File: src/rtl/apb_irq_gen_counter.sv
// ---------------------------------------------------------------------------
// apb_irq_gen_counter
//
// APB3 interrupt stimulus source with NUM_CH independent channels. Software
// fires a channel, the channel raises a level irq (optionally repeated with a
// programmable low gap), waits for the matching ack, and records the number of
// acknowledged interrupts plus the latency of the most recent ack.
//
// Optional build macro: ACK_TIMEOUT_EN -- when defined, a channel left in
// ASSERT for TIMEOUT cycles without an ack gives up on that repeat and sets
// a sticky timeout flag (STATUS bit16). When undefined, irq is held until ack.
//
// Ports:
//   PCLK, PRESETn          clock, asynchronous active-low reset
//   PSEL/PENABLE/PWRITE    APB3 control
//   PADDR[15:0]            byte address
//   PWDATA[31:0]           write data
//   PRDATA[31:0]           read data (combinational in read access phase)
//   PREADY                 always 1
//   PSLVERR                access-phase error
//   irq[NUM_CH-1:0]        registered level interrupt per channel
//   ack[NUM_CH-1:0]        acknowledge per channel, synchronous to PCLK
// ---------------------------------------------------------------------------
module apb_irq_gen_counter #(
  parameter int          NUM_CH  = 3,
  parameter int          CNT_W   = 16,
  parameter logic [31:0] VERSION = 32'h0002_0000,
  parameter int          TIMEOUT = 1024
) (
  input  logic              PCLK,
  input  logic              PRESETn,
  input  logic              PSEL,
  input  logic              PENABLE,
  input  logic              PWRITE,
  input  logic [15:0]       PADDR,
  input  logic [31:0]       PWDATA,
  output logic [31:0]       PRDATA,
  output logic              PREADY,
  output logic              PSLVERR,
  output logic [NUM_CH-1:0] irq,
  input  logic [NUM_CH-1:0] ack
);

  localparam logic [1:0]       ST_IDLE   = 2'd0;
  localparam logic [1:0]       ST_ASSERT = 2'd1;
  localparam logic [1:0]       ST_GAP    = 2'd2;
  localparam logic [CNT_W-1:0] CNT_MAX   = '1;

  // Address decode
  logic       access, is_ver, is_glb, is_chan, ch_hit;
  logic [3:0] ch_idx;
  logic [1:0] ch_off;

  assign access  = PSEL & PENABLE;
  assign is_ver  = (PADDR == 16'h0000);
  assign is_glb  = (PADDR == 16'h0004);
  assign ch_idx  = PADDR[7:4];
  assign ch_off  = PADDR[3:2];
  assign is_chan = (PADDR[15:8] == 8'h01) && (PADDR[1:0] == 2'b00);
  assign ch_hit  = is_chan && (int'(ch_idx) < NUM_CH);

  logic [NUM_CH-1:0] ch_sel;
  logic [NUM_CH-1:0] fire_err;
  logic [31:0]       ch_rdata [NUM_CH];

  logic global_en_reg;
  logic unmapped, ro_wr, slverr, wr_ok, glb_wr, clr, force_idle;

  assign unmapped   = ~(is_ver | is_glb | ch_hit);
  assign ro_wr      = PWRITE & (is_ver | (ch_hit & (ch_off != 2'd0)));
  assign slverr     = access & (unmapped | ro_wr | (|fire_err));
  // Any erroring write (including FIRE on a busy channel) is dropped entirely.
  assign wr_ok      = access & PWRITE & ~slverr;
  assign glb_wr     = wr_ok & is_glb;
  assign clr        = glb_wr & PWDATA[1];
  assign force_idle = glb_wr & ~PWDATA[0];

  assign PREADY  = 1'b1;
  assign PSLVERR = slverr;

  // Bits of PWDATA no register looks at.
  logic unused_wdata;
  assign unused_wdata = &{1'b0, PWDATA[7:2]};

  always_ff @(posedge PCLK or negedge PRESETn) begin
    if (!PRESETn)    global_en_reg <= 1'b0;
    else if (glb_wr) global_en_reg <= PWDATA[0];
  end

  always_comb begin
    PRDATA = '0;
    if (access && !PWRITE) begin
      if (is_ver)      PRDATA = VERSION;
      else if (is_glb) PRDATA = {31'd0, global_en_reg};
      else begin
        for (int i = 0; i < NUM_CH; i++) begin
          if (ch_sel[i]) PRDATA = ch_rdata[i];
        end
      end
    end
  end

  for (genvar gi = 0; gi < NUM_CH; gi++) begin : g_ch
    logic [1:0]       state_reg, state_next;
    logic [7:0]       rem_reg, rem_next;
    logic [15:0]      gap_cnt_reg, gap_cnt_next;
    logic [CNT_W-1:0] lat_cnt_reg, lat_cnt_next;
    logic [CNT_W-1:0] count_reg, lat_reg;
    logic [7:0]       rep_reg;
    logic [15:0]      gap_reg;
    logic             irq_reg, irq_next, to_flag_reg;
    logic             ack_evt, to_evt, ctrl_wr, fire, to_hit;
    logic [31:0]      rdata_c;

    assign ch_sel[gi]   = ch_hit && (ch_idx == 4'(gi));
    assign fire_err[gi] = access & PWRITE & ch_sel[gi] & (ch_off == 2'd0)
                        & PWDATA[0] & (state_reg != ST_IDLE);
    assign ctrl_wr      = wr_ok & ch_sel[gi] & (ch_off == 2'd0);
    // FIRE while EN=0 still updates REPEAT/GAP but starts nothing.
    assign fire         = ctrl_wr & PWDATA[0] & global_en_reg;

`ifdef ACK_TIMEOUT_EN
    localparam int TO_W = $clog2(TIMEOUT + 1);
    logic [TO_W-1:0] to_cnt_reg;

    // Counts ASSERT cycles like lat_cnt, but is sized to TIMEOUT and never
    // saturates early, so the timeout point is independent of CNT_W.
    always_ff @(posedge PCLK or negedge PRESETn) begin
      if (!PRESETn)
        to_cnt_reg <= '0;
      else if (state_next == ST_ASSERT && state_reg != ST_ASSERT)
        to_cnt_reg <= TO_W'(1);
      else if (state_reg == ST_ASSERT && to_cnt_reg != TO_W'(TIMEOUT))
        to_cnt_reg <= to_cnt_reg + 1'b1;
    end
    assign to_hit = (state_reg == ST_ASSERT) && (to_cnt_reg == TO_W'(TIMEOUT));
`else
    assign to_hit = 1'b0;
`endif

    // Next-state logic
    always_comb begin
      state_next   = state_reg;
      rem_next     = rem_reg;
      gap_cnt_next = gap_cnt_reg;
      lat_cnt_next = lat_cnt_reg;
      ack_evt      = 1'b0;
      to_evt       = 1'b0;
      case (state_reg)
        ST_IDLE: begin
          if (fire) begin
            rem_next     = (PWDATA[15:8] == 8'd0) ? 8'd1 : PWDATA[15:8];
            lat_cnt_next = CNT_W'(1);
            state_next   = ST_ASSERT;
          end
        end
        ST_ASSERT: begin
          ack_evt = ack[gi];
          to_evt  = ~ack[gi] & to_hit;     // a same-cycle ack beats the timeout
          if (ack_evt || to_evt) begin
            rem_next = rem_reg - 8'd1;
            if (rem_reg == 8'd1) begin
              state_next = ST_IDLE;
            end else begin
              state_next   = ST_GAP;
              gap_cnt_next = (gap_reg == 16'd0) ? 16'd1 : gap_reg;
            end
          end else if (lat_cnt_reg != CNT_MAX) begin
            lat_cnt_next = lat_cnt_reg + 1'b1;
          end
        end
        ST_GAP: begin
          if (gap_cnt_reg <= 16'd1) begin
            state_next   = ST_ASSERT;
            lat_cnt_next = CNT_W'(1);
          end else begin
            gap_cnt_next = gap_cnt_reg - 16'd1;
          end
        end
        default: state_next = ST_IDLE;
      endcase
      if (force_idle) begin
        state_next = ST_IDLE;
        rem_next   = 8'd0;
      end
    end

    // Output logic: irq tracks the state being entered, so the flop shows
    // the new level in the cycle after the transition edge.
    always_comb begin
      irq_next = (state_next == ST_ASSERT);
    end

    // State register
    always_ff @(posedge PCLK or negedge PRESETn) begin
      if (!PRESETn) begin
        state_reg   <= ST_IDLE;
        rem_reg     <= '0;
        gap_cnt_reg <= '0;
        lat_cnt_reg <= '0;
        irq_reg     <= 1'b0;
      end else begin
        state_reg   <= state_next;
        rem_reg     <= rem_next;
        gap_cnt_reg <= gap_cnt_next;
        lat_cnt_reg <= lat_cnt_next;
        irq_reg     <= irq_next;
      end
    end

    always_ff @(posedge PCLK or negedge PRESETn) begin
      if (!PRESETn) begin
        rep_reg <= '0;
        gap_reg <= '0;
      end else if (ctrl_wr) begin
        rep_reg <= PWDATA[15:8];
        gap_reg <= PWDATA[31:16];
      end
    end

    // Statistics; CLR takes priority over a same-cycle ack.
    always_ff @(posedge PCLK or negedge PRESETn) begin
      if (!PRESETn) begin
        count_reg   <= '0;
        lat_reg     <= '0;
        to_flag_reg <= 1'b0;
      end else if (clr) begin
        count_reg   <= '0;
        lat_reg     <= '0;
        to_flag_reg <= 1'b0;
      end else begin
        if (ack_evt) begin
          if (count_reg != CNT_MAX) count_reg <= count_reg + 1'b1;
          lat_reg <= lat_cnt_reg;
        end
        if (to_evt) to_flag_reg <= 1'b1;
      end
    end

    always_comb begin
      case (ch_off)
        2'd0:    rdata_c = {gap_reg, rep_reg, 8'h00};
        2'd1:    rdata_c = 32'(count_reg);
        2'd2:    rdata_c = 32'(lat_reg);
        default: rdata_c = {15'd0, to_flag_reg, rem_reg, 6'd0, state_reg};
      endcase
    end

    assign ch_rdata[gi] = rdata_c;
    assign irq[gi]      = irq_reg;
  end

endmodule

File: config.mk
export PLATFORM = asap7
export DESIGN_NAME = apb_irq_gen_counter
export DESIGN_NICKNAME = d
export VERILOG_FILES = /design/src/rtl/apb_irq_gen_counter.sv
export SDC_FILE = /design/constraint.sdc
export NUM_CORES = 1
export LEC_CHECK = 0
export ABC_AREA = 1
export BUFFER_PORTS_ARGS = -buffer_cell BUFx2_ASAP7_75t_R
export CAP_MARGIN = 20
export CELL_PAD_IN_SITES_DETAIL_PLACEMENT = 1
export CELL_PAD_IN_SITES_GLOBAL_PLACEMENT = 1
export CORE_MARGIN = 1
export CORE_UTILIZATION = 45
export CORNER = TC
export DETAILED_ROUTE_END_ITERATION = 10
export GPL_ROUTABILITY_DRIVEN = 1
export GPL_TIMING_DRIVEN = 0
export PLACE_DENSITY_LB_ADDON = 0.15
export SYNTH_ARGS = -nofsm -noshare
export SYNTH_HDL_FRONTEND = slang
export SYNTH_SLANG_ARGS = --single-unit
File: constraint.sdc
# times in ps, capacitances in fF
create_clock -name PCLK -period 380 [get_ports PCLK]
set_clock_uncertainty 15 [all_clocks]
set_input_delay 76 -clock PCLK [delete_from_list [all_inputs] [get_ports PCLK]]
set_output_delay 76 -clock PCLK [all_outputs]
set_load 2 [all_outputs]
File: asap7_excerpts/config.mk
# Some lines of asap7/config.mk
# The design's config.mk overrides what is set with ?=.
export DONT_USE_CELLS          = *x1p*_ASAP7* *xp*_ASAP7*
export DONT_USE_CELLS          += SDF* ICG*
export PLACE_DENSITY ?= 0.60
export MIN_ROUTING_LAYER       ?= M2
export MIN_CLK_ROUTING_LAYER   ?= M4
export MAX_ROUTING_LAYER       ?= M7
File: asap7_excerpts/tech.lef
# Some lines of asap7/lef/asap7_tech_1x_201209.lef
LAYER M1
  TYPE ROUTING ;
  DIRECTION VERTICAL ;
  PITCH 0.036 ;
  WIDTH 0.018 ;
END M1
LAYER M2
  TYPE ROUTING ;
  DIRECTION HORIZONTAL ;
  WIDTH 0.018 ;
  PITCH 0.045 0.036 ;
END M2
LAYER M3
  TYPE ROUTING ;
  DIRECTION VERTICAL ;
  PITCH 0.036 ;
  WIDTH 0.018 ;
END M3
LAYER M4
  TYPE ROUTING ;
  DIRECTION HORIZONTAL ;
  PITCH 0.048 ;
  WIDTH 0.024 ;
END M4
LAYER M5
  TYPE ROUTING ;
  DIRECTION VERTICAL ;
  PITCH 0.048 ;
  WIDTH 0.024 ;
END M5
LAYER M6
  TYPE ROUTING ;
  DIRECTION HORIZONTAL ;
  PITCH 0.064 ;
  WIDTH 0.032 ;
END M6
LAYER M7
  TYPE ROUTING ;
  DIRECTION VERTICAL ;
  PITCH 0.064 ;
  WIDTH 0.032 ;
  TYPE ROUTING ;
  DIRECTION VERTICAL ;
END M7
# Some lines of asap7/lef/asap7sc7p5t_28_R_1x_220121a.lef
SITE asap7sc7p5t
  CLASS CORE ;
  SIZE 0.054 BY 0.270 ;
END asap7sc7p5t
File: asap7_excerpts/setRC.tcl
# Some lines of asap7/setRC.tcl
# kohm/um and fF/um, for estimates until the routed wires are extracted.
set_layer_rc -layer M2 -resistance 4.62311E-02 -capacitance 1.84542E-01
set_layer_rc -layer M3 -resistance 3.63251E-02 -capacitance 1.53955E-01
set_layer_rc -layer M4 -resistance 2.03083E-02 -capacitance 1.89434E-01
set_layer_rc -layer M5 -resistance 1.93005E-02 -capacitance 1.71593E-01
set_layer_rc -layer M6 -resistance 1.18619E-02 -capacitance 1.76146E-01
set_layer_rc -layer M7 -resistance 1.25311E-02 -capacitance 1.47030E-01
set_wire_rc -signal -resistance 3.23151E-02 -capacitance 1.73323E-01
set_wire_rc -clock -resistance 5.13971E-02 -capacitance 1.44549E-01
File: asap7_excerpts/cells.lib
/* Parts of the Liberty data used for synthesis and timing (excerpt, values as in the source). It
   holds, for a selection of cell families, the type with the most total area after synthesis of run
   1. Some cells of the worst setup path after synthesis of run 1 are included. Delay tables are
   given for some arcs of that path, cut to the rows and columns near its slews and loads. Further
   tables are examples, with their first few index points only. Units and nominal conditions, the
   same in each file, are given once. Everything else is left out. */
/* asap7/lib/NLDM/asap7sc7p5t_AO_RVT_TT_nldm_211120.lib.gz */
library (asap7sc7p5t_AO_RVT_TT_nldm_211120) {
  delay_model : table_lookup;
  capacitive_load_unit (1,ff);
  leakage_power_unit : "1pW";
  time_unit : "1ps";
  voltage_unit : "1V";
  nom_temperature : 25;
  nom_voltage : 0.7;
  operating_conditions (PVT_0P7V_25C) {
    process : 1;
    temperature : 25;
    voltage : 0.7;
  }
  lu_table_template (delay_template_7x7_x1) {
    variable_1 : input_net_transition;
    variable_2 : total_output_net_capacitance;
  }
  cell (AO21x1_ASAP7_75t_R) {
    area : 0.08748;
    leakage_power () {
      value : 121.333;
    }
    pin (Y) {
      direction : output;
      function : "(A1 * A2) + (B)";
    }
    pin (A1) {
      direction : input;
      capacitance : 0.556025;
      rise_capacitance : 0.556025;
      fall_capacitance : 0.547479;
    }
    pin (A2) {
      direction : input;
      capacitance : 0.57002;
      rise_capacitance : 0.57002;
      fall_capacitance : 0.56961;
    }
    pin (B) {
      direction : input;
      capacitance : 0.570737;
      rise_capacitance : 0.56451;
      fall_capacitance : 0.570737;
    }
  }
  cell (AOI21x1_ASAP7_75t_R) {
    area : 0.11664;
    pin (Y) {
      direction : output;
      function : "(!A1 * !B) + (!A2 * !B)";
      timing () {
        related_pin : "A2";
        timing_sense : negative_unate;
        timing_type : combinational;
        cell_fall (delay_template_7x7_x1) {
          index_1 ("10, 20");
          index_2 ("0.72, 1.44");
          values ( \
            "9.02455, 11.1392", \
            "10.9649, 13.3614" \
          );
        }
      }
    }
    pin (A1) {
      direction : input;
      capacitance : 1.11252;
      rise_capacitance : 1.09883;
      fall_capacitance : 1.11252;
    }
    pin (A2) {
      direction : input;
      capacitance : 0.963289;
      rise_capacitance : 0.963289;
      fall_capacitance : 0.962465;
    }
    pin (B) {
      direction : input;
      capacitance : 1.13437;
      rise_capacitance : 1.13437;
      fall_capacitance : 1.1324;
    }
  }
}
/* asap7/lib/NLDM/asap7sc7p5t_INVBUF_RVT_TT_nldm_220122.lib.gz */
library (asap7sc7p5t_INVBUF_RVT_TT_nldm_211120) {
  lu_table_template (delay_template_7x7_x1) {
    variable_1 : input_net_transition;
    variable_2 : total_output_net_capacitance;
  }
  cell (BUFx4f_ASAP7_75t_R) {
    area : 0.11664;
    pin (Y) {
      direction : output;
      function : "A";
      timing () {
        related_pin : "A";
        timing_sense : positive_unate;
        timing_type : combinational;
        cell_rise (delay_template_7x7_x1) {
          index_1 ("20, 40, 80, 160");
          index_2 ("2.88, 5.76, 11.52");
          values ( \
            "21.4466, 24.7324, 30.7449", \
            "26.5543, 29.9432, 36.0322", \
            "33.5694, 37.0291, 43.1207", \
            "42.7992, 46.5613, 52.7835" \
          );
        }
      }
    }
    pin (A) {
      direction : input;
      capacitance : 1.00419;
      rise_capacitance : 1.00419;
      fall_capacitance : 1.00375;
    }
  }
}
/* asap7/lib/NLDM/asap7sc7p5t_OA_RVT_TT_nldm_211120.lib.gz */
library (asap7sc7p5t_OA_RVT_TT_nldm_211120) {
  lu_table_template (delay_template_7x7_x1) {
    variable_1 : input_net_transition;
    variable_2 : total_output_net_capacitance;
  }
  cell (OAI21x1_ASAP7_75t_R) {
    area : 0.11664;
    pin (Y) {
      direction : output;
      function : "(!A1 * !A2) + (!B)";
      timing () {
        related_pin : "A2";
        timing_sense : negative_unate;
        timing_type : combinational;
        cell_rise (delay_template_7x7_x1) {
          index_1 ("10, 20");
          index_2 ("2.88, 5.76, 11.52");
          values ( \
            "20.1832, 31.3675, 53.6559", \
            "22.8561, 34.0502, 56.3046" \
          );
        }
      }
    }
    pin (A1) {
      direction : input;
      capacitance : 1.1124;
      rise_capacitance : 1.1124;
      fall_capacitance : 1.09705;
    }
    pin (A2) {
      direction : input;
      capacitance : 0.952497;
      rise_capacitance : 0.952497;
      fall_capacitance : 0.952422;
    }
    pin (B) {
      direction : input;
      capacitance : 1.25069;
      rise_capacitance : 1.24855;
      fall_capacitance : 1.25069;
    }
  }
}
/* asap7/lib/NLDM/asap7sc7p5t_SEQ_RVT_TT_nldm_220123.lib */
library (asap7sc7p5t_SEQ_RVT_TT_nldm_220123) {
  power_lut_template (passive_power_template_7x1) {
    variable_1 : input_transition_time;
  }
  cell (DFFASRHQNx1_ASAP7_75t_R) {
    area : 0.37908;
    leakage_power () {
      value : 288.555;
    }
    pin (QN) {
      direction : output;
      function : "IQN";
    }
    pin (CLK) {
      direction : input;
      capacitance : 0.462899;
      rise_capacitance : 0.462899;
      fall_capacitance : 0.461096;
      internal_power () {
        when : "(!D * !RESETN * !SETN * !QN)";
        rise_power (passive_power_template_7x1) {
          index_1 ("5, 10");
          values ( \
            "0.267014, 0.264108" \
          );
        }
      }
    }
    pin (D) {
      direction : input;
      capacitance : 0.561679;
      rise_capacitance : 0.561679;
      fall_capacitance : 0.558755;
    }
    pin (RESETN) {
      direction : input;
      capacitance : 0.73979;
      rise_capacitance : 0.73979;
      fall_capacitance : 0.737324;
    }
    pin (SETN) {
      direction : input;
      capacitance : 1.07945;
      rise_capacitance : 1.07724;
      fall_capacitance : 1.07945;
    }
    ff (IQN,IQNN) {
      clear : "!SETN";
      clocked_on : "CLK";
      next_state : "!D";
      preset : "!RESETN";
    }
  }
}
/* asap7/lib/NLDM/asap7sc7p5t_SIMPLE_RVT_TT_nldm_211120.lib.gz */
library (asap7sc7p5t_SIMPLE_RVT_TT_nldm_211120) {
  lu_table_template (delay_template_7x7_x1) {
    variable_1 : input_net_transition;
    variable_2 : total_output_net_capacitance;
  }
  power_lut_template (power_template_7x7_x1) {
    variable_1 : input_transition_time;
    variable_2 : total_output_net_capacitance;
  }
  cell (NAND2x1_ASAP7_75t_R) {
    area : 0.08748;
    leakage_power () {
      value : 91.2355;
    }
    pin (Y) {
      direction : output;
      function : "(!A) + (!B)";
      timing () {
        related_pin : "A";
        timing_sense : negative_unate;
        timing_type : combinational;
        cell_rise (delay_template_7x7_x1) {
          index_1 ("10, 20, 40");
          index_2 ("1.44, 2.88");
          values ( \
            "15.154, 20.9162", \
            "18.7545, 24.5881", \
            "25.3203, 32.1452" \
          );
        }
      }
      internal_power () {
        related_pin : "B";
        rise_power (power_template_7x7_x1) {
          index_1 ("5, 10, 20");
          index_2 ("0.72, 1.44, 2.88");
          values ( \
            "0.193895, 0.201608, 0.207855", \
            "0.186267, 0.19231, 0.1993", \
            "0.178721, 0.183319, 0.190284" \
          );
        }
      }
    }
    pin (A) {
      direction : input;
      capacitance : 0.990183;
      rise_capacitance : 0.990183;
      fall_capacitance : 0.953971;
    }
    pin (B) {
      direction : input;
      capacitance : 0.990331;
      rise_capacitance : 0.988843;
      fall_capacitance : 0.990331;
    }
  }
  cell (NOR2x1_ASAP7_75t_R) {
    area : 0.08748;
    leakage_power () {
      value : 82.0628;
    }
    pin (Y) {
      direction : output;
      function : "(!A * !B)";
    }
    pin (A) {
      direction : input;
      capacitance : 1.00136;
      rise_capacitance : 0.963743;
      fall_capacitance : 1.00136;
    }
    pin (B) {
      direction : input;
      capacitance : 1.01718;
      rise_capacitance : 1.01718;
      fall_capacitance : 1.01471;
    }
  }
}
======== Word-level counts from Yosys, hierarchy flattened ========
Cells that the tools add are included.
word-level totals
  logic and storage cells ................. 276
  flip-flop bits (word level) ............. 299
  input port bits ......................... 56
cells by class
  bitwise logic cells ..................... 41
  add/subtract/negate cells ............... 12
  multiplexer cells ....................... 89
  reduce and logical (&&, ||, !) cells .... 50
  equality and inequality tests ........... 51
  order comparisons ....................... 4
operators with widths
  kind                                                   number
  two-way mux 16 bit                                     39
  case mux 32 bit (3 select lines)                       3
  two-way mux 32 bit                                     6
  case mux 16 bit (3 select lines)                       3
  adder 16 x 1 -> 16 bit (second input constant)         6
  != test 16 bit (second input constant)                 6
  case mux 16 bit (2 select lines)                       3
  two-way mux 8 bit                                      10
  logical NOT 16 bit                                     4
  <= comparator 16 x 1 -> 1 bit (second input constant)  3
  case mux 8 bit (2 select lines)                        3
  subtractor 16 x 1 -> 16 bit (second input constant)    3
  != test 2 bit (second input constant)                  21
  bitwise AND 1 bit                                      33
  equality test 8 x 1 -> 1 bit (second input constant)   4
  two-way mux 2 bit                                      15
  nonzero test 2 bit                                     13
  subtractor 8 x 1 -> 8 bit (second input constant)      3
  != test 3 bit (second input constant)                  6
  case mux 2 bit (3 select lines)                        3
  nonzero test 3 bit                                     6
  equality test 16 x 3 -> 1 bit (second input constant)  1
  AND reduction 5 bit                                    3
  equality test 2 x 1 -> 1 bit (second input constant)   7
  16 further kinds                                       43

======== Longest topological paths before layout ========
Gate-level depths: netlist of run 1.
  word-level depth ........................ 21
  depth in mapped cells ................... 14

======== Worst setup path before layout of run 1 ========
OpenSTA, ideal clock, no wires.
  path kind ............................... in2reg
  start point ............................. input port PADDR[10]
  end point ............................... register g_ch[2].lat_cnt_reg[5]
  stages .................................. 13
  data required time ...................... 341.4 ps
  data arrival time ....................... 391.0 ps
  setup time .............................. 23.6 ps
  path buffers ............................ 1
  setup slack ............................. -49.6 ps
  cells stage by stage .................... NOR2x1 > NAND2x1 > NOR2x2 > NAND3x2 > NOR3x1 > NOR2x1 > AOI21x1 > OAI21x1 > NAND3x1 > AOI21x1 > BUFx4f > NAND2x1 > NAND2x1
between the ends
  word-level cells in the longest chain between the ends .. 19
  elaborated cells on any way between the ends .. 38
  classes of those cells .................. eq/ne (3); bitwise (27); reduce/logical (8)
RTL lines
  element                             RTL line  source
  start, declared                     35        input logic [15:0] PADDR,
  equality test 8 x 1 -> 1 bit        59        assign is_chan = (PADDR[15:8] == 8'h01) && (PADDR[1:0] == 2'b00);
  logical AND 1 bit                   59
  logical AND 1 bit                   60        assign ch_hit = is_chan && (int'(ch_idx) < NUM_CH);
  logical AND 1 bit                   115       assign ch_sel[gi] = ch_hit && (ch_idx == 4'(gi));
  bitwise AND 1 bit (2 in a row)      116       assign fire_err[gi] = access & PWRITE & ch_sel[gi] & (ch_off == 2'd0)
  bitwise AND 1 bit (2 in a row)      117       & PWDATA[0] & (state_reg != ST_IDLE);
  OR reduction 3 bit                  71        assign slverr = access & (unmapped | ro_wr | (|fire_err));
  bitwise OR 1 bit                    71
  bitwise AND 1 bit                   71
  inverter 1 bit                      73        assign wr_ok = access & PWRITE & ~slverr;
  bitwise AND 1 bit                   73
  bitwise AND 1 bit (*) (2 in a row)  118       assign ctrl_wr = wr_ok & ch_sel[gi] & (ch_off == 2'd0);
  bitwise AND 1 bit (*) (2 in a row)  120       assign fire = ctrl_wr & PWDATA[0] & global_en_reg;
  != test 2 bit (no line) (*)         n/a
  AND reduction 5 bit (no line) (*)   n/a
  end signal, assigned                206       lat_cnt_reg <= lat_cnt_next;
  end, declared                       107       logic [CNT_W-1:0] lat_cnt_reg, lat_cnt_next;
Mark *: on every way between the ends. The rest lies on a longest branch, timed or not.
A chain may end at the register's enable or synchronous reset.

======== Use of the excerpt's cells after synthesis of run 1 ========
instances and area
  library cell                   number  area (um2)
  DFFASRHQNx1                    295     111.829
  NAND2x1                        232     20.295
  AO21x1                         227     19.858
  NOR2x1                         212     18.546
  OAI21x1                        131     15.280
  AOI21x1                        35      4.082
  BUFx4f                         2       0.233
  types not in the excerpt (32)  1071    93.399
  all cells                      2205    283.523

======== Cell delays on the worst setup path before layout of run 1 ========
OpenSTA, ideal clock, no wires.
launch
  path kind ............................... in2reg
  arrival at the input port ............... 76.0 ps
arc by arc
  library cell  timing arc  transitions   input transition (ps)  fanout  load capacitance (fF)  arc delay (ps)  output arrival (ps)
  NOR2x1        A -> Y      rise -> fall  0.0                    1       0.95                   8.0             84.0
  NAND2x1       A -> Y      fall -> rise  11.2                   1       2.05                   18.0            102.0
  NOR2x2        B -> Y      rise -> fall  25.0                   6       9.54                   27.9            129.9
  NAND3x2       B -> Y      fall -> rise  38.4                   9       6.73                   35.7            165.6
  NOR3x1        A -> Y      rise -> fall  43.5                   2       2.25                   25.4            191.0
  NOR2x1        B -> Y      fall -> rise  28.9                   1       0.96                   15.2            206.1
  AOI21x1       A2 -> Y     rise -> fall  18.3                   1       0.95                   11.4            217.5
  OAI21x1       A2 -> Y     fall -> rise  20.0                   7       9.56                   48.7            266.3
  NAND3x1       A -> Y      rise -> fall  88.4                   2       2.15                   25.5            291.8
  AOI21x1       A2 -> Y     fall -> rise  33.7                   6       5.95                   38.4            330.1
  BUFx4f        A -> Y      rise -> rise  59.2                   10      9.89                   37.7            367.8
  NAND2x1       B -> Y      rise -> fall  26.7                   1       0.99                   12.3            380.2
  NAND2x1       B -> Y      fall -> rise  14.2                   1       0.56                   10.8            391.0
at the end point
  data arrival time ....................... 391.0 ps
  data required time ...................... 341.4 ps
  setup slack ............................. -49.6 ps

==> impl_metrics.yaml, run 1 <==
die:
  rows: 92
  fp.dieArea_um2: 734.4
  core_um2: 622.4
  ios: 93
  die_y_um: 27.10
  dieWidth_um: 27.10
  start_util_pct: 45.55
layout:
  drive_above_1_share_pct: 28.69
  num-fill-cells: 4487
  most-common-layout-cells: "INVx1, TIEHIx1, DFFASRHQNx1"
  layout.nets: 2868
  antenna_cells: 0
  final_common_cell: "INVx1"
  layoutNonFillerInstCount: 3007
  synthToLayoutAreaGrowth_pct: 23.44
  finalCoreUtilization_pct: 56.23
grt:
  grt_pass1_wl_um: 12570
  grt_max_degree: 85
  grt_pass1_vias: 21020
  overflow: 0
  grtUsageTotal_pct: 13.71
synthesis:
  synth_ff_type: "DFFASRHQNx1"
  yosys_warnings: 1
  syn_inst: 2205
  ys_async_sr_fraction_pct: 100.0
  synth_cell_types: 39
  syn_avg_cell_area_um2: 0.1286
  yosysSeqAreaShare_pct: 39.44
  syn-cell-area_um2: 283.5
  ys_ff_latch: 295
outcome:
  status: "finished, violations left"
  violations: "setup timing"
run:
  maxCapViolCount: 0
power:
  power_density_nw_per_um2: 4560
  p_int_mw: 1.101
  power_frac_seq_pct: 42.5
  p_clk_share_pct: 46.6
  ir_worst_vdd_v: 0.002485
  leakage_nw: 339.1
  post-layout-total-power_mw: 1.596
  p_switching_mw: 0.4949
  power_frac_comb_pct: 10.8
  power.share.switching_pct: 31.01
drt:
  wl_um: 8660
  vias: 23340
  wl_per_cell_um: 2.880
  ant_nets: 0
  drtIter0Drc: 597
  vias_per_cell: 7.762
  drt-pass1-iter-count: 6
  drc: 0
cts:
  cts_sinks: 295
  h-tree-depth: 1
  path_clk_slew_ps: 18
  insertion_delay_ps: 94
  clockBufferDepth: 3
  cts-buffers-inserted: 19
  cts_tree: "built"
  cts-root-buf: "BUFx8"
placement:
  port_buffers: 84
  pre_cts_slack_ps: -138.2
  dp_cells: 2771
  post-dp-hpwl_um: 6284
  finalWeightedCongestion: 0.6175
setup_path:
  r2r_slack_ps: -36
  critPathSlowestCell: "DFFASRHQNx1"
  path_cells: "BUFx6f > INVx6 > AO22x2 > AO21x1 > AO21x1 > OAI21x1 > NAND2x1 > OA211x2 > BUFx6f"
  reg2reg_to: "g_ch[1].lat_cnt_reg[0]"
  start_kind: "flip-flop"
  cp.arrival_ps: 342
  reg2reg_depth: 15
  cp_top_family: "compound AO/OA/AOI/OAI gates"
  cp_max_fo: 2
  critPathKind: "reg2out"
  r2r_start: "g_ch[0].irq_reg"
  end_kind: "output port"
  crit_buf_inv: 3
  cp.required_ps: 289
  crit_path_max_incr_delay_ps: 60
sta:
  setup_viol: 187
  max_freq_mhz: 2309
  rsz0062_at_grt: "yes"
  hold_violations: 0
  max_slew.worst_pin.slew_ps: 239.0
  maxSlewHeadroom_pct: 25.30
  fin_tns_setup_ps: -3781
  drv_slew: 0
  period_share_pct: 114.0
  final.setup.worst_slack_ps: -53.08
  fin_crit_ps: 433.1
min_path:
  hold_class: "in2async"
-- cells in the mapped netlist, types with 39 or more instances --
master / number / area [um^2]
AND2x2: 87 / 7.611
AND3x1: 120 / 10.50
AO21x1: 227 / 19.86
AO22x1: 75 / 9.842
AO32x1: 39 / 4.549
BUFx2: 83 / 6.051
DFFASRHQNx1: 295 / 111.8
INVx1: 350 / 15.31
NAND2x1: 232 / 20.30
NOR2x1: 212 / 18.55
OA21x2: 99 / 10.10
OAI21x1: 131 / 15.28
-- worst reg2reg max path, stage by stage (launching register included) --
cell and delay [ps]:
DFFASRHQNx1 60, BUFx6f 22, BUFx3 25, AND2x2 26
NOR3x1 19, INVx1 16, AOI21x1 14, OAI21x1 27
BUFx3 25, BUFx6f 24, NAND3x2 19, AOI21x1 31
BUFx3 28, BUFx6f 22, NAND2x2 12, NAND2x1 11
-- metrics by stage --
| step | cell area, um^2 | hold WS [ps] |
|---|---|---|
| floorplan | 299.7 | 38.48 |
| global placement | 311.2 | 40.90 |
| detailed placement | 312.6 | 41.25 |
| CTS | 341.8 | 0.8752 |
| global route | 350.0 | 3.898 |
| finish | 350.0 | 6.993 |
-- cell families (layout without fill, tap and decap cells) --
group / after synthesis / after routing / synth area share (%)
buffers and inverters: 451 / 773 / 8.130
other: 1 / 296 / 0.01543
XOR/XNOR: 26 / 26 / 1.471
flip-flops: 295 / 295 / 39.44
AO/OA/AOI/OAI: 673 / 673 / 25.93
AND/OR/NAND/NOR: 759 / 760 / 25.01
-- worst max path at each step --
stage / slack (ps) / to / from / depth (start not counted)
floorplan: -44 / g_ch[0].lat_cnt_reg[0] / g_ch[0].lat_cnt_reg[1] / 11
global placement: -302 / g_ch[0].lat_cnt_reg[8] / PRESETn / 1
detailed placement: -138 / g_ch[1].lat_cnt_reg[10] / PADDR[8] / 15
CTS: -56 / PRDATA[0] / g_ch[0].irq_reg / 9
global route: -63 / PRDATA[0] / g_ch[0].irq_reg / 9
finish: -53 / PRDATA[0] / g_ch[0].irq_reg / 9
-- area by class of cell --
cell class,instances,area (um^2),area share (%)
Tap cell,184,5.365,1.533
Clock inverter,4,0.4228,0.1208
Clock buffer,28,7.086,2.025
Timing Repair Buffer,290,30.41,8.690
Sequential cell,295,111.8,31.95
Tie cell,296,12.95,3.699
Inverter,356,16.68,4.766
Buffer,95,9.914,2.833
Multi-Input combinational cell,1459,155.3,44.38
-- repair_timing --
action | CTS | global route
cloned | 9 | 12
hold buffers | 11 | 0
setup endpoints to repair | 246 | 220
pin swaps | 73 | 63
resized for setup | 278 | 78
hold endpoints to repair | 72 | 0
setup buffers | 121 | 55
-- power groups by stage --
stage	clock [mW]	combinational [mW]	sequential, mW
4_1_cts	0.746	0.168	0.679
6_report	0.744	0.173	0.679
3_3_place_gp	0	0.148	0.698
3_5_place_dp	0	0.154	0.693
2_1_floorplan	0	0.103	0.688
5_1_grt	0.774	0.181	0.681
-- per-layer routing --
| metal | routed length, um | share of wire (%) | GRT usage [%] | vias up |
|---|---|---|---|---|
| M1 | - | - | - | 8235 |
| M2 | 3050 | 35 | 31.84 | 13470 |
| M3 | 4513 | 52 | 30.00 | 1525 |
| M4 | 942 | 11 | 2.864 | 100 |
| M5 | 151 | 1.7 | 1.635 | 6 |
| M6 | 1 | 0.012 | 0 | 0 |
| M7 | 0 | 0 | 0 | - |
No activity file was read; power rests on OpenSTA's default activity.
==> inputs of run 2 (changes only) <==
ABC_AREA = not set   (was 1)
CORE_UTILIZATION = 46   (was 45)
GPL_TIMING_DRIVEN = not set   (was 0)
==> impl_metrics.yaml, run 2 <==
synthesis:
  synth_top_cell_area_share_pct: 40.78
  syn_inst: 1971
  ys_ff_latch: 295
  synth_cell_types: 42
  synth_area_leader_cell: "DFFASRHQNx1"
  syn_avg_cell_area_um2: 0.1391
  synth_ff_type: "DFFASRHQNx1"
  yosysSeqAreaShare_pct: 40.78
  syn-cell-area_um2: 274.3
  synth_common_cells: "DFFASRHQNx1, NAND2x1, INVx1"
  yosysMostFrequentCell: "DFFASRHQNx1"
  yosys_warnings: 1
  synth_area_leaders: "DFFASRHQNx1, NAND2x1, AO21x1"
  ys_async_sr_fraction_pct: 100.0
power:
  ir_worst_vdd_v: 0.003500
  power_density_nw_per_um2: 5241
  leakage_nw: 308.3
drt:
  wl_per_cell_um: 2.920
  drt-pass1-iter-count: 4
  vias: 22240
  wl_m4_um: 791
  vias_per_cell: 8.322
  drc: 0
  drtIter0Drc: 574
  wl_m2_um: 2790
  wl_um: 7805
  wl_m3_um: 4060
  ant_nets: 0
run:
  maxCapViolCount: 0
sta:
  fin_crit_ps: 436.2
  hold_violations: 0
  period_share_pct: 114.8
  rsz0062_at_grt: "yes"
  max_freq_mhz: 2293
  drv_slew: 0
  setup_viol: 52
  final.setup.worst_slack_ps: -56.16
  maxSlewHeadroom_pct: 19.00
  max_slew.worst_pin.slew_ps: 259.2
outcome:
  violations: "setup timing"
  status: "finished, violations left"
layout:
  finalCoreUtilization_pct: 54.83
  drive_above_1_share_pct: 32.05
  synthToLayoutAreaGrowth_pct: 18.32
  layoutNonFillerInstCount: 2673
  final_common_cell: "TIEHIx1"
  layout.nets: 2537
  antenna_cells: 0
  most-common-layout-cells: "TIEHIx1, DFFASRHQNx1, NAND2x1"
grt:
  grtUsageTotal_pct: 13.06
  grt_pass1_vias: 20160
  grt_pass1_wl_um: 11670
  grt_max_degree: 87
  overflow: 0
setup_path:
  cp_max_fo: 7
  critPathKind: "in2out"
  cp.arrival_ps: 345
  end_kind: "output port"
  start_kind: "input pin"
  cp.required_ps: 289
die:
  core_um2: 591.8
  dieWidth_um: 26.42
  rows: 90
  start_util_pct: 46.34
  fp.dieArea_um2: 697.9
  die_y_um: 26.42
  ios: 93
placement:
  dp_cells: 2603
  post-dp-hpwl_um: 5815
  finalWeightedCongestion: 0.6069
  port_buffers: 85
cts:
  insertion_delay_ps: 91
  cts_tree: "built"
  cts_sinks: 295
  cts-root-buf: "BUFx8"
  path_clk_slew_ps: 16
  cts-buffers-inserted: 19
  h-tree-depth: 1
  clockBufferDepth: 3
min_path:
  hold_class: "in2reg"
==> run 2: cell types whose count changed in the layout (fill, tap and decap cells not counted), moves of 47 or more <==
| cell | change |
|---|---|
| INVx1 | -135 |
| NOR2x1 | -123 |
| OAI21x1 | -81 |
| OA211x2 | +78 |
| AO21x1 | -68 |
| OAI22x1 | +51 |
| AO22x1 | -47 |
==> run 2: cell families (layout without fill, tap and decap cells) <==
group / Yosys count / in the layout / synth area share (%)
AO/OA/AOI/OAI: 666 / 666 / 28.84
other: 1 / 296 / 0.01595
XOR/XNOR: 15 / 15 / 0.8772
AND/OR/NAND/NOR: 680 / 681 / 22.91
buffers and inverters: 314 / 540 / 6.582
flip-flops: 295 / 295 / 40.78
==> run 2: worst paths after layout <==
kind | startpoint | to | slack, ps | depth (start not counted)
worst max-delay path | PADDR[6] | PRDATA[6] | -56 | 9
worst min-delay path | ack[0] | g_ch[0].lat_cnt_reg[15] | 5 | 3
worst max register to register | g_ch[2].irq_reg | g_ch[1].lat_cnt_reg[10] | -13 | 9
worst min register to register | g_ch[0].gap_cnt_reg[5] | g_ch[0].gap_cnt_reg[5] | 46 | 1
max in group asynchronous | PRESETn | g_ch[0].rem_reg[6] | 246 | 3
min in group asynchronous | PRESETn | g_ch[1].rem_reg[2] | 14 | 3
==> run 2: worst max-delay path, cell delays in order <==
cell and delay [ps]:
BUFx12f 13, OR5x1 50, OR4x1 50, BUFx3 33, NOR2x2 16, BUFx6f 22
AO221x1 29, OA211x2 32, BUFx6f 19
==> run 2: timing repair <==
action | CTS | global route
hold endpoints to repair | 69 | 0
pin swaps | 21 | 10
hold buffers | 18 | 0
cloned | 2 | 1
setup buffers | 13 | 3
resized for setup | 73 | 30
endpoints found under the setup margin | 33 | 34
==> run 2: area by class of cell <==
cell class	instances	area, um^2
fill	4036	267.3
timing repair buffer	329	33.10
sequential	295	111.8
inverter	178	7.800
tie	296	12.95
tap	180	5.249
multi-input combinational	1362	146.2
clock inverter	7	0.6269
clock buffer	26	6.707
==> run 2: where the power goes <==
group	internal [mW]	total, mW	switching [mW]	leakage [nW]
logic	0.0821	0.199	0.117	243
registers	0.745	0.781	0.0361	54.4
clock network	0.376	0.720	0.344	11.0
==> run 2: through the flow <==
stage | worst slack, ps | instance area, um^2 | hold WS, ps | TNS, ps | power [mW]
final | -56.16 | 324.5 | 5.399 | -1528 | 1.701
after global placement | -63.41 | 310.3 | 44.99 | -6083 | 0.9864
after global routing | -58.01 | 324.5 | 2.465 | -1586 | 1.745
after detailed placement | -64.68 | 310.3 | 45.38 | -6483 | 0.9889
after floorplan | -24.96 | 288.4 | 39.84 | -1170 | 0.9162
after CTS | -51.16 | 322.7 | 0.2214 | -1297 | 1.705
==> run 2: layer usage <==
layer,up-vias,GRT usage (%),part of all wire [%]
M1,7864,-,-
M2,12880,31.37,36
M3,1403,28.26,52
M4,94,1.795,10
M5,0,1.851,2.1
M6,0,0,0
M7,-,0,0
==> inputs of run 3 (changes only) <==
ABC_AREA = 1   (was not set)
CORE_UTILIZATION = 45   (was 46)
==> impl_metrics.yaml, run 3 (synthesized netlist as in run 1, its figures left out) <==
grt:
  grt_pass1_vias: 21060
  overflow: 0
  grt_max_degree: 75
  grt_pass1_wl_um: 12060
  grtUsageTotal_pct: 12.99
sta:
  max_freq_mhz: 2326
  fin_crit_ps: 429.9
  hold_violations: 0
  maxSlewHeadroom_pct: 39.21
  holdWs_ps: 10.70
  max_slew.worst_pin.slew_ps: 194.5
  period_share_pct: 113.1
  drv_slew: 0
  fin_tns_setup_ps: -1325
  rsz0062_at_grt: "yes"
  setup_viol: 46
  final.setup.worst_slack_ps: -49.88
layout:
  layoutNonFillerInstCount: 3008
  antenna_cells: 0
  synthToLayoutAreaGrowth_pct: 22.68
  finalCoreUtilization_pct: 55.88
  num-fill-cells: 4516
  drive_above_1_share_pct: 27.51
  finalInstanceArea_um2: 347.8
  final_common_cell: "INVx1"
  layout.nets: 2868
  most-common-layout-cells: "INVx1, TIEHIx1, DFFASRHQNx1"
setup_path:
  reg2reg_depth: 15
  cp.required_ps: 289
  end_kind: "output port"
  path_cells: "BUFx3 > INVx3 > AO22x2 > AO21x1 > AO21x1 > OAI21x1 > NAND2x1 > OA211x2 > BUFx6f"
  cp.arrival_ps: 339
  cp_max_fo: 2
  start_kind: "flip-flop"
  crit_path_max_incr_delay_ps: 61
  critPathKind: "reg2out"
  critPathSlowestCell: "DFFASRHQNx1"
  r2r_slack_ps: -27
  cp_common_cell: "AO21x1"
  reg2reg_to: "g_ch[1].count_reg[3]"
  r2r_start: "g_ch[1].count_reg[0]"
placement:
  port_buffers: 85
  place_area_um2: 324.6
  finalWeightedCongestion: 0.6074
  pre_cts_slack_ps: -57.75
  post-dp-hpwl_um: 6006
  dp_cells: 2889
drt:
  wl_m3_um: 4286
  wl_m2_um: 2924
  drt-pass1-iter-count: 5
  drtIter0Drc: 558
  drc: 0
  ant_nets: 0
  vias_per_cell: 7.581
  wl_m4_um: 765
  vias: 22810
  wl_um: 8117
  wl_per_cell_um: 2.698
cts:
  h-tree-depth: 1
  insertion_delay_ps: 89
  cts-buffers-inserted: 19
  cts-root-buf: "BUFx8"
  path_clk_slew_ps: 17
  cts_sinks: 295
  clockBufferDepth: 3
  cts_tree: "built"
power:
  p_switching_mw: 0.5085
  ir_worst_vdd_v: 0.002840
  power.share.switching_pct: 32.00
  p_int_mw: 1.080
  power_density_nw_per_um2: 4569
  p_clk_share_pct: 45.6
  post-layout-total-power_mw: 1.589
  leakage_nw: 334.1
  power_frac_comb_pct: 12.1
  power_frac_seq_pct: 42.3
run:
  maxCapViolCount: 0
min_path:
  hold_class: "in2async"
die:
  fp.dieArea_um2: 734.4
  dieWidth_um: 27.10
  die_y_um: 27.10
  core_um2: 622.4
  ios: 93
  rows: 92
  start_util_pct: 45.55
outcome:
  status: "finished, violations left"
  violations: "setup timing"
-- run 3: layout make-up --
| type | instances | area [um^2] | share of cell area, % |
|---|---|---|---|
| clock buffer | 22 | 6.269 | 1.802 |
| clock inverter | 11 | 0.9769 | 0.2809 |
| inverter | 356 | 16.17 | 4.649 |
| multi-input combinational | 1461 | 154.6 | 44.46 |
| sequential | 295 | 111.8 | 32.15 |
| tap | 184 | 5.365 | 1.543 |
| tie | 296 | 12.95 | 3.722 |
| timing repair buffer | 382 | 39.54 | 11.37 |
| timing repair inverter | 1 | 0.08748 | 0.02515 |
-- run 3: per-layer routing --
layer,track usage [%],vias up,share of wire (%)
M2,30.46,13170,36
M7,0,-,0.037
M5,1.433,2,1.7
M6,0,2,0
M1,-,8241,-
M3,28.64,1299,53
M4,2.229,96,9.4
-- run 3: what timing repair did --
action / CTS / global route
cloned: 7 / 3
setup endpoints to repair: 73 / 104
hold endpoints to repair: 43 / 0
resized for setup: 139 / 74
setup buffers: 34 / 35
hold buffers: 10 / 0
pin swaps: 31 / 56
-- run 3: how the worst max path moves through the flow --
stage / from / to / slack [ps] / cells past startpoint
after floorplan: g_ch[0].lat_cnt_reg[1] / g_ch[0].lat_cnt_reg[0] / -44 / 11
after global placement: PADDR[8] / g_ch[0].lat_cnt_reg[6] / -52 / 16
after detailed placement: PADDR[8] / g_ch[2].lat_cnt_reg[14] / -58 / 16
after CTS: g_ch[0].count_reg[0] / PRDATA[0] / -55 / 9
after global routing: g_ch[0].count_reg[0] / PRDATA[0] / -63 / 9
final: g_ch[0].count_reg[0] / PRDATA[0] / -50 / 9
-- run 3: power by group through the flow --
stage | Clock [mW] | Combinational (mW) | Sequential (mW)
after floorplan | 0 | 0.103 | 0.688
after global placement | 0 | 0.176 | 0.686
after detailed placement | 0 | 0.178 | 0.688
after CTS | 0.729 | 0.188 | 0.672
after global routing | 0.756 | 0.202 | 0.673
final | 0.724 | 0.192 | 0.672
-- run 3: worst max-delay path, delay by kind of cell, from the launching register on --
| family | cells | cell delay [ps] |
|---|---|---|
| simple gates | 1 | 10 |
| compound gates | 5 | 125 |
| flops | 1 | 61 |
| buf+inv | 3 | 53 |
